$ cat config.mk
export PLATFORM = asap7
export DESIGN_NAME = logic_op_arbiter_flat
export DESIGN_NICKNAME = d
export VERILOG_FILES = /design/src/rtl/logic_op_arbiter_pkg.sv /design/src/rtl/logic_op_arbiter_if.sv /design/src/rtl/logic_op_arbiter_unit.sv /design/src/rtl/logic_op_arbiter.sv /design/src/flat_wrapper.sv
export SDC_FILE = /design/constraint.sdc
export NUM_CORES = 1
export LEC_CHECK = 0
export ABC_AREA = 0
export BUFFER_PORTS_ARGS = -buffer_cell BUFx2_ASAP7_75t_R
export CORE_AREA = 0.5 0.5 10.3 10.5
export CORNER = BC
export DETAILED_ROUTE_END_ITERATION = 12
export DIE_AREA = 0 0 10.8 11
export MAX_ROUTING_LAYER = M5
export PLACE_DENSITY = 0.78
export SYNTH_ARGS = -nofsm -noshare
export SYNTH_HDL_FRONTEND = slang
export SYNTH_SLANG_ARGS = --single-unit
export TNS_END_PERCENT = 10
$ cat constraint.sdc
# times in ps, capacitances in fF
create_clock -name clk -period 180 [get_ports clk]
set_input_delay 18 -clock clk [delete_from_list [all_inputs] [get_ports clk]]
set_output_delay 18 -clock clk [all_outputs]
set_load 5 [all_outputs]
$ cat src/rtl/logic_op_arbiter_pkg.sv
// Shared definitions for the logic-operation arbiter: opcode and FSM state
// encodings plus a small opcode-legality helper.
package logic_op_pkg;

   localparam int OP_W = 3;

   typedef enum logic [2:0] {
      OP_AND  = 3'd0,
      OP_OR   = 3'd1,
      OP_NOT  = 3'd2,
      OP_NAND = 3'd3,
      OP_NOR  = 3'd4,
      OP_XOR  = 3'd5,
      OP_XNOR = 3'd6,
      OP_RSVD = 3'd7
   } op_e;

   typedef enum logic [1:0] {
      ST_IDLE = 2'd0,
      ST_EXEC = 2'd1,
      ST_RESP = 2'd2
   } state_e;

   // Only the reserved encoding is illegal; every other opcode maps to a gate.
   function automatic logic op_is_legal(input logic [OP_W-1:0] op);
      logic legal;
      if (op == OP_RSVD) begin
         legal = 1'b0;
      end else begin
         legal = 1'b1;
      end
      return legal;
   endfunction

endpackage

$ cat src/rtl/logic_op_arbiter_if.sv
// Request/response bundle between client blocks and the logic-op arbiter.
// Requester fields are packed side by side: requester i owns op bits
// [3i+2:3i] and operand bits [WIDTH*i +: WIDTH].
interface logic_op_arbiter_if #(
   parameter int N_REQ = 4,
   parameter int WIDTH = 8,
   parameter int ID_W  = $clog2(N_REQ)
);

   logic [N_REQ-1:0]       req_valid;
   logic [N_REQ-1:0]       req_ready;
   logic [3*N_REQ-1:0]     req_op;
   logic [WIDTH*N_REQ-1:0] req_a;
   logic [WIDTH*N_REQ-1:0] req_b;
   logic                   rsp_valid;
   logic                   rsp_ready;
   logic [ID_W-1:0]        rsp_id;
   logic [WIDTH-1:0]       rsp_y;
   logic                   rsp_err;

   // Client side: issues requests, consumes responses.
   modport master (
      output req_valid, req_op, req_a, req_b, rsp_ready,
      input  req_ready, rsp_valid, rsp_id, rsp_y, rsp_err
   );

   // Arbiter side: accepts requests, produces responses.
   modport slave (
      input  req_valid, req_op, req_a, req_b, rsp_ready,
      output req_ready, rsp_valid, rsp_id, rsp_y, rsp_err
   );

endinterface

$ cat src/rtl/logic_op_arbiter_unit.sv
// Shared combinational gate datapath. Every operation is bitwise over WIDTH
// bits; the reserved opcode yields zero and raises err. Operand b is
// don't-care for NOT.
module logic_op_unit
   import logic_op_pkg::*;
#(
   parameter int WIDTH = 8
) (
   input  logic [OP_W-1:0]  op,
   input  logic [WIDTH-1:0] a,
   input  logic [WIDTH-1:0] b,
   output logic [WIDTH-1:0] y,
   output logic             err
);

   // Select the gate function for the presented opcode.
   always_comb begin
      y   = {WIDTH{1'b0}};
      err = ~op_is_legal(op);
      case (op)
         OP_AND:  y = a & b;
         OP_OR:   y = a | b;
         OP_NOT:  y = ~a;
         OP_NAND: y = ~(a & b);
         OP_NOR:  y = ~(a | b);
         OP_XOR:  y = a ^ b;
         OP_XNOR: y = ~(a ^ b);
         OP_RSVD: y = {WIDTH{1'b0}};
         default: y = {WIDTH{1'b0}};
      endcase
   end

endmodule

$ cat src/rtl/logic_op_arbiter.sv
// Round-robin front end for the shared logic-op datapath. One request is
// accepted per IDLE cycle, executed in EXEC and held in RESP until the
// consumer takes it; the round-robin pointer advances past the owner only
// once its response has been delivered.
module logic_op_arbiter
   import logic_op_pkg::*;
#(
   parameter int N_REQ = 4,
   parameter int WIDTH = 8,
   parameter int ID_W  = $clog2(N_REQ)
) (
   input  logic               clk,
   input  logic               rst,
   logic_op_arbiter_if.slave  bus
);

   localparam logic [ID_W-1:0] LAST_ID = ID_W'(N_REQ - 1);

   state_e           state_q, state_d;
   logic [ID_W-1:0]  rr_ptr_q, rr_ptr_d;
   logic [ID_W-1:0]  g_q, g_d;
   logic [OP_W-1:0]  op_q, op_d;
   logic [WIDTH-1:0] a_q, a_d;
   logic [WIDTH-1:0] b_q, b_d;
   logic             rsp_valid_q, rsp_valid_d;
   logic [ID_W-1:0]  rsp_id_q, rsp_id_d;
   logic [WIDTH-1:0] rsp_y_q, rsp_y_d;
   logic             rsp_err_q, rsp_err_d;

   logic             pick_found_s;
   logic [ID_W-1:0]  pick_idx_s;
   logic [N_REQ-1:0] req_ready_s;
   logic [WIDTH-1:0] unit_y_s;
   logic             unit_err_s;

   // First valid requester at or above ptr, wrapping modulo N_REQ. The loop
   // runs from the farthest offset down so the nearest one is written last.
   function automatic logic [ID_W:0] rr_pick(input logic [N_REQ-1:0] valid,
                                             input logic [ID_W-1:0]  ptr);
      logic            found;
      logic [ID_W-1:0] idx;
      int              pos;
      found = 1'b0;
      idx   = {ID_W{1'b0}};
      for (int k = N_REQ - 1; k >= 0; k--) begin
         pos = (int'(ptr) + k) % N_REQ;
         if (valid[pos]) begin
            found = 1'b1;
            idx   = ID_W'(pos);
         end else begin
            found = found;
         end
      end
      return {found, idx};
   endfunction

   logic_op_unit #(.WIDTH(WIDTH)) u_unit (
      .op  (op_q),
      .a   (a_q),
      .b   (b_q),
      .y   (unit_y_s),
      .err (unit_err_s)
   );

   // Round-robin search over the live request vector.
   always_comb begin
      {pick_found_s, pick_idx_s} = rr_pick(bus.req_valid, rr_ptr_q);
   end

   // Grant strobe: one-hot only in IDLE with a valid request, and held low
   // while reset is asserted so no handshake can complete during reset.
   always_comb begin
      req_ready_s = {N_REQ{1'b0}};
      if (!rst && (state_q == ST_IDLE) && pick_found_s) begin
         req_ready_s[pick_idx_s] = 1'b1;
      end else begin
         req_ready_s = {N_REQ{1'b0}};
      end
   end

   // Next-state and next-output computation for the IDLE/EXEC/RESP sequence.
   always_comb begin
      state_d     = state_q;
      rr_ptr_d    = rr_ptr_q;
      g_d         = g_q;
      op_d        = op_q;
      a_d         = a_q;
      b_d         = b_q;
      rsp_valid_d = rsp_valid_q;
      rsp_id_d    = rsp_id_q;
      rsp_y_d     = rsp_y_q;
      rsp_err_d   = rsp_err_q;
      case (state_q)
         ST_IDLE: begin
            if (pick_found_s) begin
               g_d     = pick_idx_s;
               op_d    = bus.req_op[OP_W*int'(pick_idx_s) +: OP_W];
               a_d     = bus.req_a[WIDTH*int'(pick_idx_s) +: WIDTH];
               b_d     = bus.req_b[WIDTH*int'(pick_idx_s) +: WIDTH];
               state_d = ST_EXEC;
            end else begin
               state_d = ST_IDLE;
            end
         end
         ST_EXEC: begin
            rsp_y_d     = unit_y_s;
            rsp_err_d   = unit_err_s;
            rsp_id_d    = g_q;
            rsp_valid_d = 1'b1;
            state_d     = ST_RESP;
         end
         ST_RESP: begin
            if (bus.rsp_ready) begin
               rsp_valid_d = 1'b0;
               if (g_q == LAST_ID) begin
                  rr_ptr_d = {ID_W{1'b0}};
               end else begin
                  rr_ptr_d = g_q + ID_W'(1);
               end
               state_d = ST_IDLE;
            end else begin
               state_d = ST_RESP;
            end
         end
         default: begin
            rsp_valid_d = 1'b0;
            state_d     = ST_IDLE;
         end
      endcase
   end

   // State, captured request and registered response; reset drops any
   // in-flight transaction.
   always_ff @(posedge clk or posedge rst) begin
      if (rst) begin
         state_q     <= ST_IDLE;
         rr_ptr_q    <= {ID_W{1'b0}};
         g_q         <= {ID_W{1'b0}};
         op_q        <= {OP_W{1'b0}};
         a_q         <= {WIDTH{1'b0}};
         b_q         <= {WIDTH{1'b0}};
         rsp_valid_q <= 1'b0;
         rsp_id_q    <= {ID_W{1'b0}};
         rsp_y_q     <= {WIDTH{1'b0}};
         rsp_err_q   <= 1'b0;
      end else begin
         state_q     <= state_d;
         rr_ptr_q    <= rr_ptr_d;
         g_q         <= g_d;
         op_q        <= op_d;
         a_q         <= a_d;
         b_q         <= b_d;
         rsp_valid_q <= rsp_valid_d;
         rsp_id_q    <= rsp_id_d;
         rsp_y_q     <= rsp_y_d;
         rsp_err_q   <= rsp_err_d;
      end
   end

   assign bus.req_ready = req_ready_s;
   assign bus.rsp_valid = rsp_valid_q;
   assign bus.rsp_id    = rsp_id_q;
   assign bus.rsp_y     = rsp_y_q;
   assign bus.rsp_err   = rsp_err_q;

endmodule

$ cat src/flat_wrapper.sv
// flat-port wrapper written by rule: the top's interface ports become plain ports
module logic_op_arbiter_flat import logic_op_pkg::*;
#(
   parameter int N_REQ = 4,
   parameter int WIDTH = 8,
   parameter int ID_W  = $clog2(N_REQ)
)
  (clk, rst, bus_req_valid, bus_req_op, bus_req_a, bus_req_b, bus_rsp_ready, bus_req_ready, bus_rsp_valid, bus_rsp_id, bus_rsp_y, bus_rsp_err);
  logic_op_arbiter_if #(.N_REQ(N_REQ), .WIDTH(WIDTH), .ID_W(ID_W)) bus_i ();
  input  logic clk;
  input  logic rst;
  input wire logic [$bits(bus_i.req_valid)-1:0] bus_req_valid;
  input wire logic [$bits(bus_i.req_op)-1:0] bus_req_op;
  input wire logic [$bits(bus_i.req_a)-1:0] bus_req_a;
  input wire logic [$bits(bus_i.req_b)-1:0] bus_req_b;
  input wire logic [$bits(bus_i.rsp_ready)-1:0] bus_rsp_ready;
  output wire logic [$bits(bus_i.req_ready)-1:0] bus_req_ready;
  output wire logic [$bits(bus_i.rsp_valid)-1:0] bus_rsp_valid;
  output wire logic [$bits(bus_i.rsp_id)-1:0] bus_rsp_id;
  output wire logic [$bits(bus_i.rsp_y)-1:0] bus_rsp_y;
  output wire logic [$bits(bus_i.rsp_err)-1:0] bus_rsp_err;
  assign bus_i.req_valid = bus_req_valid;
  assign bus_i.req_op = bus_req_op;
  assign bus_i.req_a = bus_req_a;
  assign bus_i.req_b = bus_req_b;
  assign bus_i.rsp_ready = bus_rsp_ready;
  assign bus_req_ready = bus_i.req_ready;
  assign bus_rsp_valid = bus_i.rsp_valid;
  assign bus_rsp_id = bus_i.rsp_id;
  assign bus_rsp_y = bus_i.rsp_y;
  assign bus_rsp_err = bus_i.rsp_err;
  logic_op_arbiter #(.N_REQ(N_REQ), .WIDTH(WIDTH), .ID_W(ID_W)) u_core (.clk(clk), .rst(rst), .bus(bus_i));
endmodule
==> results of run 1 <==
timing repair:
action	in CTS	in global routing
endpoints found under the setup margin	23	29
setup buffers	10	2
gates resized for setup	9	2
cloned	1	0
pin swaps	24	12
hold buffers	1	0
endpoints found under the hold margin	1	0
area by class of cell:
class                           count  area (sq um)
Clock inverter                      2        0.1604
Sequential cell                    37         14.03
Fill cell                         501         35.93
Timing Repair Buffer              140         11.50
Tie cell                           37         1.618
Tap cell                           72         2.100
Inverter                           43         1.954
Multi-Input combinational cell    234         26.65
Clock buffer                        6        0.5395
worst paths after layout:
kind,startpoint,endpoint,slack (ps),cells past startpoint
setup / recovery,u_core.rr_ptr_q[0],bus_req_ready[0],-39,7
hold / removal,bus_rsp_ready,u_core.state_q[1],3,4
setup reg to reg,u_core.rr_ptr_q[0],u_core.a_q[6],-31,8
hold reg to reg,u_core.bus.rsp_y[1],u_core.bus.rsp_y[1],40,1
max in group asynchronous,rst,u_core.b_q[6],139,3
min in group asynchronous,rst,u_core.bus.rsp_valid,11,3
per-stage QoR:
step	utilization [%]	instances	setup TNS (ps)	hold slack (ps)	worst slack, ps
after floorplan	-	380	-25.67	22.57	-1.895
after global placement	59.68	549	-159.6	35.85	-10.33
after detailed placement	59.68	549	-215.3	36.48	-12.87
after CTS	61.71	569	-422.8	2.559	-38.19
after global routing	61.98	571	-796.0	1.808	-45.81
final	61.98	571	-688.6	2.775	-38.79
power by group:
| part | switching [mW] | internal, mW |
|---|---|---|
| Sequential | 0.186 | 0.566 |
| Combinational | 0.906 | 1.01 |
| Clock | 0.110 | 0.0694 |
logic make-up after synthesis:
| logic type | Yosys count |
|---|---|
| AO/OA/AOI/OAI | 169 |
| buffers and inverters | 72 |
| AND/OR/NAND/NOR | 64 |
| flip-flops | 37 |
| XOR/XNOR | 1 |
| other | 1 |
layer usage:
| metal | vias to the layer above | global-route usage, % | wire [microns] | share of wire, % |
|---|---|---|---|---|
| M7 | - | - | 0 | 0 |
| M6 | 0 | - | 0 | 0 |
| M5 | 0 | 2.653 | 36 | 3.5 |
| M4 | 50 | 1.931 | 108 | 10 |
| M3 | 329 | 21.59 | 516 | 50 |
| M2 | 2113 | 27.10 | 380 | 37 |
| M1 | 1554 | - | - | - |
registers in the layout, indices dropped and copies added (netlist names):
register              cells
u_core.bus.rsp_err        1
u_core.op_q               3
u_core.rr_ptr_q           2
u_core.bus.rsp_y          8
u_core.b_q                8
u_core.a_q                8
u_core.bus.rsp_valid      1
u_core.g_q                2
u_core.bus.rsp_id         2
u_core.state_q            2
cell usage in the layout, fill, tap and decap left out:
master	n
AOI21x1	8
NAND3x2	1
OAI22x1	1
BUFx3	33
OA211x2	60
AO32x1	9
AND3x1	6
TIEHIx1	37
OR4x1	1
AO221x1	12
OAI21x1	2
AOI211x1	1
AOI221x1	2
OA22x2	9
NAND2x1	27
AND2x2	2
OA31x2	10
XOR2x2	1
NAND2x2	2
DFFASRHQNx1	37
BUFx8	1
OR3x1	19
INVx1	40
BUFx4f	2
INVx4	2
BUFx2	100
OA21x2	32
OR2x2	2
AO22x1	2
INVx2	2
NOR2x1	4
BUFx6f	10
INVx3	1
AO21x1	21
worst max-delay path: cells and delay by family (launching register included):
family          cells  cell delay [ps]
flops               1               60
buf+inv             3               46
simple gates        2               24
compound gates      2               31
==> impl_results.rst, run 1 <==
.. list-table::
   :header-rows: 1

   * - Metric
     - Value
   * - Sequential fraction of the synthesis area
     - 30.81%
   * - Number of sinks driven by the clock tree
     - 37
   * - Relative slew slack
     - 72.38%
   * - Number of setup violations in the final report
     - 24
   * - Boundary pin count
     - 99
   * - Placed Area
     - 56.38 sq um
   * - Largest stage delay, worst path
     - 60 ps
   * - Clock transition time at the flip-flop clock pins of the worst setup and hold paths
     - 27 ps
   * - Root buffer cell
     - BUFx2
   * - Placer Congestion
     - 0.6118
   * - Worst vdd ir
     - 10.81 mV
   * - Die span in y
     - 11 microns
   * - Top_reg_cell synth
     - DFFASRHQNx1
   * - Cell with the most instances after synthesis
     - OA211x2
   * - Share of synthesized cell area in and, or, nand and nor gates
     - 12.91%
   * - Post-layout instance area
     - 58.55 sq um
   * - CP Max Fanout
     - 5
   * - Leakage power
     - 29.98 nW
   * - Hold Crit Class
     - in -> reg
   * - Number of buffers on the longest clock path
     - 2
   * - Final #Nets
     - 581
   * - Core region area
     - 94.48 sq um
   * - Detailed-route vias per instance
     - 7.086
   * - Setup repair after global routing missed its margin
     - true
   * - Die footprint
     - 118.8 sq um
   * - Source-to-sink clock delay at the later pin of the worst-skew pair
     - 39 ps
   * - Number of failing hold endpoints at the final stage
     - 0
   * - Violated checks
     - negative setup slack
   * - Overall global routing resource usage
     - 14.16%
   * - Post-synth top area cell
     - DFFASRHQNx1
   * - Average cell area after synthesis
     - 0.1323 sq um
   * - Final Slew Violations
     - 0
   * - Global-route wire length before repair
     - 1680 microns
   * - Detailed Routing Iterations Pass 1
     - 4
   * - Detailed router's first-iteration violation count
     - 129
   * - Power density over the cells
     - 48710 nW/um^2
   * - Netlist area before placement
     - 45.52 sq um
   * - Endpoint class of the critical path
     - output port
   * - Placed wire-length estimate after detailed placement
     - 805.1 microns
   * - Congestion Overflow GR
     - 0
   * - Async S/R FF share, synth
     - 100.0%
   * - Combinational family with the most area after synthesis
     - compound AO/OA/AOI/OAI gates
   * - Wire length per cell
     - 1.823 microns
   * - Antenna Diode Count
     - 0
   * - Maximum level of the CTS H-tree
     - 2
   * - Tmin final
     - 218.8 ps
   * - Top-area cell type share of the netlist area
     - 30.81%
   * - Start-to-end type of the worst setup path
     - reg -> out
   * - Syn. warnings
     - 1
   * - CTS tree
     - done
   * - Number of storage elements in the synthesis netlist
     - 37
   * - Worst Setup Start Kind
     - flop
   * - IO buf count
     - 98
   * - Least-Margin Pin Slew
     - 88.37 ps
   * - Adder-Cell Fraction of Synth Area
     - 0%
   * - Via count of the first global-routing pass
     - 3743
   * - Rows
     - 36
   * - Worst-case setup margin in the final layout
     - -38.79 ps
   * - Dominant cells by area after synthesis
     - DFFASRHQNx1 (31%), OA211x2 (15%), OA21x2 (7.2%)
   * - Achievable Freq
     - 4571 MHz
   * - Horizontal extent of the die
     - 10.80 microns
   * - Share of the synthesized area in compound gates (AO/OA/AOI/OAI)
     - 45.16%
   * - Most instantiated cells after synthesis
     - OA211x2 (60), INVx1 (40), DFFASRHQNx1 (37), OA21x2 (32), NAND2x1 (28)
   * - Layout Area Growth over Synthesis
     - 28.63%
   * - Clock Skew
     - 3.550 ps
   * - DRC
     - 0
   * - Gate Count Post-Synth
     - 344
   * - Clock buffer count from CTS
     - 5
   * - Most used cell, CP
     - BUFx3
   * - Number of maximum-capacitance constraint violations
     - 0
   * - Maximum number of pins on one net before global-route repair
     - 38
   * - Number of different library cells in the post-synthesis netlist
     - 32
   * - Effective utilization at floorplan
     - 48.18%
   * - Xor-xnor portion of the synthesized cell area
     - 0.3523%
   * - Routed via count
     - 4046
   * - Ordered list of cells on the worst path
     - NAND2x2 > BUFx3 > AO21x1 > OAI21x1 > BUFx6f > AND3x1 > BUFx3
   * - Worst path arrival time
     - 201 ps
   * - Run status
     - complete, but fails checks
   * - Final worst path period share
     - 121.5%
   * - Critical Path RT
     - 162 ps
   * - Layout cell share with drive strength beyond 1
     - 54.11%
   * - Final total power
     - 2.852 mW
   * - Total detailed-routing wirelength
     - 1041 microns
   * - Highest-delay cell along the critical path
     - DFFASRHQNx1
   * - Post-detailed-route count of antenna-violating nets
     - 0
Note: power is estimated with default switching activity, not from simulation.
==> run 2: changes to the inputs <==
--- a/config.mk
+++ b/config.mk
@@ -7,12 +7,13 @@
 export LEC_CHECK = 0
 export ABC_AREA = 0
 export BUFFER_PORTS_ARGS = -buffer_cell BUFx2_ASAP7_75t_R
-export CORE_AREA = 0.5 0.5 10.3 10.5
+export CORE_AREA = 0.5 0.5 10.9 11.1
 export CORNER = BC
 export DETAILED_ROUTE_END_ITERATION = 12
-export DIE_AREA = 0 0 10.8 11
+export DIE_AREA = 0 0 11.4 11.6
 export MAX_ROUTING_LAYER = M5
-export PLACE_DENSITY = 0.78
+export PLACE_DENSITY = 0.7
+export SKIP_CTS_REPAIR_TIMING = 1
 export SYNTH_ARGS = -nofsm -noshare
 export SYNTH_HDL_FRONTEND = slang
 export SYNTH_SLANG_ARGS = --single-unit
==> impl_results.rst, run 2 (synthesized netlist as in run 1, its figures left out) <==
.. list-table::
   :header-rows: 1

   * - Metric
     - Value
   * - Run status
     - complete, but fails checks
   * - Violated checks
     - negative setup slack
   * - Maximum level of the CTS H-tree
     - 2 (unchanged)
   * - Post-detailed-route count of antenna-violating nets
     - 0 (unchanged)
   * - Most common cell after layout, fill and taps aside
     - BUFx2
   * - Worst Setup Start Kind
     - flop
   * - Setup repair after global routing missed its margin
     - true
   * - Root buffer cell
     - BUFx2
   * - Congestion Overflow GR
     - 0 (unchanged)
   * - Worst path arrival time
     - 202 ps (about the same)
   * - Number of maximum-capacitance constraint violations
     - 0 (unchanged)
   * - Hold Crit Class
     - in -> reg
   * - Endpoint class of the critical path
     - output port
   * - Rows
     - 39 (+8.3%)
   * - Final #Nets
     - 577 (-0.69%)
   * - Largest stage delay, worst path
     - 59 ps (about the same)
   * - Detailed Routing Iterations Pass 1
     - 4 (unchanged)
   * - Die span in y
     - 11.60 microns (+5.5%)
   * - Tmin final
     - 219.9 ps (+1.097 ps)
   * - Most used cell, CP
     - BUFx3
   * - Source-to-sink clock delay at the later pin of the worst-skew pair
     - 38 ps (about the same)
   * - Area occupied by registers
     - 14.03 sq um (unchanged)
   * - Die footprint
     - 132.2 sq um (+11%)
   * - Wire length per cell
     - 1.832 microns (+0.50%)
   * - Worst vdd ir
     - 11.95 mV (+11%)
   * - Total detailed-routing wirelength
     - 1048 microns (+0.67%)
   * - IO buf count
     - 98 (unchanged)
   * - Number of sinks driven by the clock tree
     - 37 (unchanged)
   * - Effective utilization at floorplan
     - 41.91% (-6.3 points)
   * - Core region area
     - 108.6 sq um (+15%)
   * - Via count of the first global-routing pass
     - 3596 (-3.9%)
   * - Layout cell share with drive strength beyond 1
     - 53.64% (-0.46 points)
   * - Clock Skew
     - 3.531 ps (-0.01907 ps)
   * - Fillcell total
     - 591 (+18%)
   * - Final worst path period share
     - 122.2% (+0.61 points)
   * - Power density over the cells
     - 48050 nW/um^2 (-1.3%)
   * - Detailed-route vias per instance
     - 6.911 (-2.5%)
   * - Horizontal extent of the die
     - 11.40 microns (+5.6%)
   * - Maximum number of pins on one net before global-route repair
     - 38 (unchanged)
   * - Worst-case setup margin in the final layout
     - -39.89 ps (-1.097 ps)
   * - CTS tree
     - done
   * - Antenna Diode Count
     - 0 (unchanged)
   * - Clock buffer count from CTS
     - 5 (unchanged)
   * - Pre-CTS WS
     - -16.69 ps (-3.820 ps)
   * - Relative slew slack
     - 73.37% (+0.99 points)
   * - Number of buffers on the longest clock path
     - 2 (unchanged)
   * - Leakage power
     - 29.56 nW (-1.4%)
   * - Overall global routing resource usage
     - 12.08% (-2.1 points)
   * - Routed via count
     - 3953 (-2.3%)
   * - Detailed router's first-iteration violation count
     - 107 (-17%)
   * - Placed wire-length estimate after detailed placement
     - 822.5 microns (+2.2%)
   * - Commonest cells after routing, fill and taps aside
     - BUFx2 (101), OA211x2 (60), INVx1 (40)
   * - DRC
     - 0 (unchanged)
   * - CP Max Fanout
     - 6 (+1)
   * - Achievable Freq
     - 4548 MHz (-0.50%)
   * - Highest-delay cell along the critical path
     - DFFASRHQNx1
   * - Placer Congestion
     - 0.6178 (+0.98%)
   * - Global-route wire length before repair
     - 1630 microns (-3.0%)
   * - Final Slew Violations
     - 0 (unchanged)
   * - Critical Path RT
     - 162 ps (about the same)
   * - Area used by multi-input combinational logic
     - 26.83 sq um (+0.66%)
   * - Clock transition time at the flip-flop clock pins of the worst setup and hold paths
     - 24 ps (-3 ps)
   * - Number of setup violations in the final report
     - 23 (-4.2%)
   * - Boundary pin count
     - 99 (unchanged)
   * - Ordered list of cells on the worst path
     - BUFx3 > OA21x2 > AOI211x1 > BUFx6f > AND3x1 > BUFx3
   * - Layout Area Growth over Synthesis
     - 27.87%
   * - Start-to-end type of the worst setup path
     - reg -> out
   * - Final total power
     - 2.797 mW (-1.9%)
   * - Least-Margin Pin Slew
     - 85.21 ps (-3.155 ps)
   * - Number of failing hold endpoints at the final stage
     - 0 (unchanged)
-- run 2: cell count changes in the layout (fill, tap and decap cells not counted) --
cell     delta
NAND2x1     -1
BUFx4f      -1
BUFx6f      -2
OAI21x1     +1
BUFx2       +1
INVx4       -2
BUFx3       -2
INVx2       +1
NAND2x2     +1
INVx3       -1
-- run 2: path summary, 6_finish.rpt --
check / depth (start not counted) / to / slack (ps) / from
max: 6 / bus_req_ready[2] / -40 / u_core.rr_ptr_q[1]
min: 4 / u_core.state_q[1] / 4 / bus_rsp_ready
max reg2reg: 8 / u_core.a_q[5] / -34 / u_core.rr_ptr_q[1]
min reg2reg: 1 / u_core.bus.rsp_y[4] / 39 / u_core.bus.rsp_y[4]
max in group asynchronous: 3 / u_core.a_q[3] / 138 / rst
min in group asynchronous: 3 / u_core.bus.rsp_valid / 14 / rst
-- run 2: per-layer routing --
layer	vias up	routed length [microns]	GRT usage, %	part of all wire [%]
M7	-	0	-	0
M6	0	0	-	0
M5	0	35	2.614	3.3
M4	50	87	1.718	8.3
M3	277	527	19.12	50
M2	2079	398	21.84	38
M1	1547	-	-	-
-- run 2: report_power, final --
part / switching (mW) / internal [mW]
Clock: 0.0956 / 0.0695
Combinational: 0.901 / 0.978
Sequential: 0.187 / 0.566
Total: 1.18 / 1.61
-- run 2: critical path, delay by kind of cell (launching register included) --
kind                   cells  cell delay (ps)
buffers and inverters      3               56
DFF                        1               59
and+or+nand+nor            1               18
AOI/OAI and AO/OA          2               30
-- run 2: layout make-up --
| class | count | share of cell area, % |
|---|---|---|
| Tie cell | 37 | 2.781 |
| Clock buffer | 7 | 1.052 |
| Multi-Input combinational cell | 235 | 46.09 |
| Timing Repair Buffer | 135 | 18.76 |
| Sequential cell | 37 | 24.10 |
| Tap cell | 78 | 3.908 |
| Inverter | 43 | 3.307 |
-- run 2: per-stage QoR --
| stage | instance area (sq um) | cells | hold slack (ps) | TNS (ps) | utilization, % |
|---|---|---|---|---|---|
| floorplan | 47.11 | 380 | 22.57 | -25.67 | - |
| global placement | 56.24 | 552 | 35.89 | -186.2 | 51.78 |
| detailed placement | 56.24 | 552 | 36.57 | -262.5 | 51.78 |
| CTS | 56.85 | 559 | -7.740 | -517.2 | 52.34 |
| global route | 58.20 | 572 | 2.677 | -812.7 | 53.59 |
| finish | 58.20 | 572 | 4.192 | -704.3 | 53.59 |
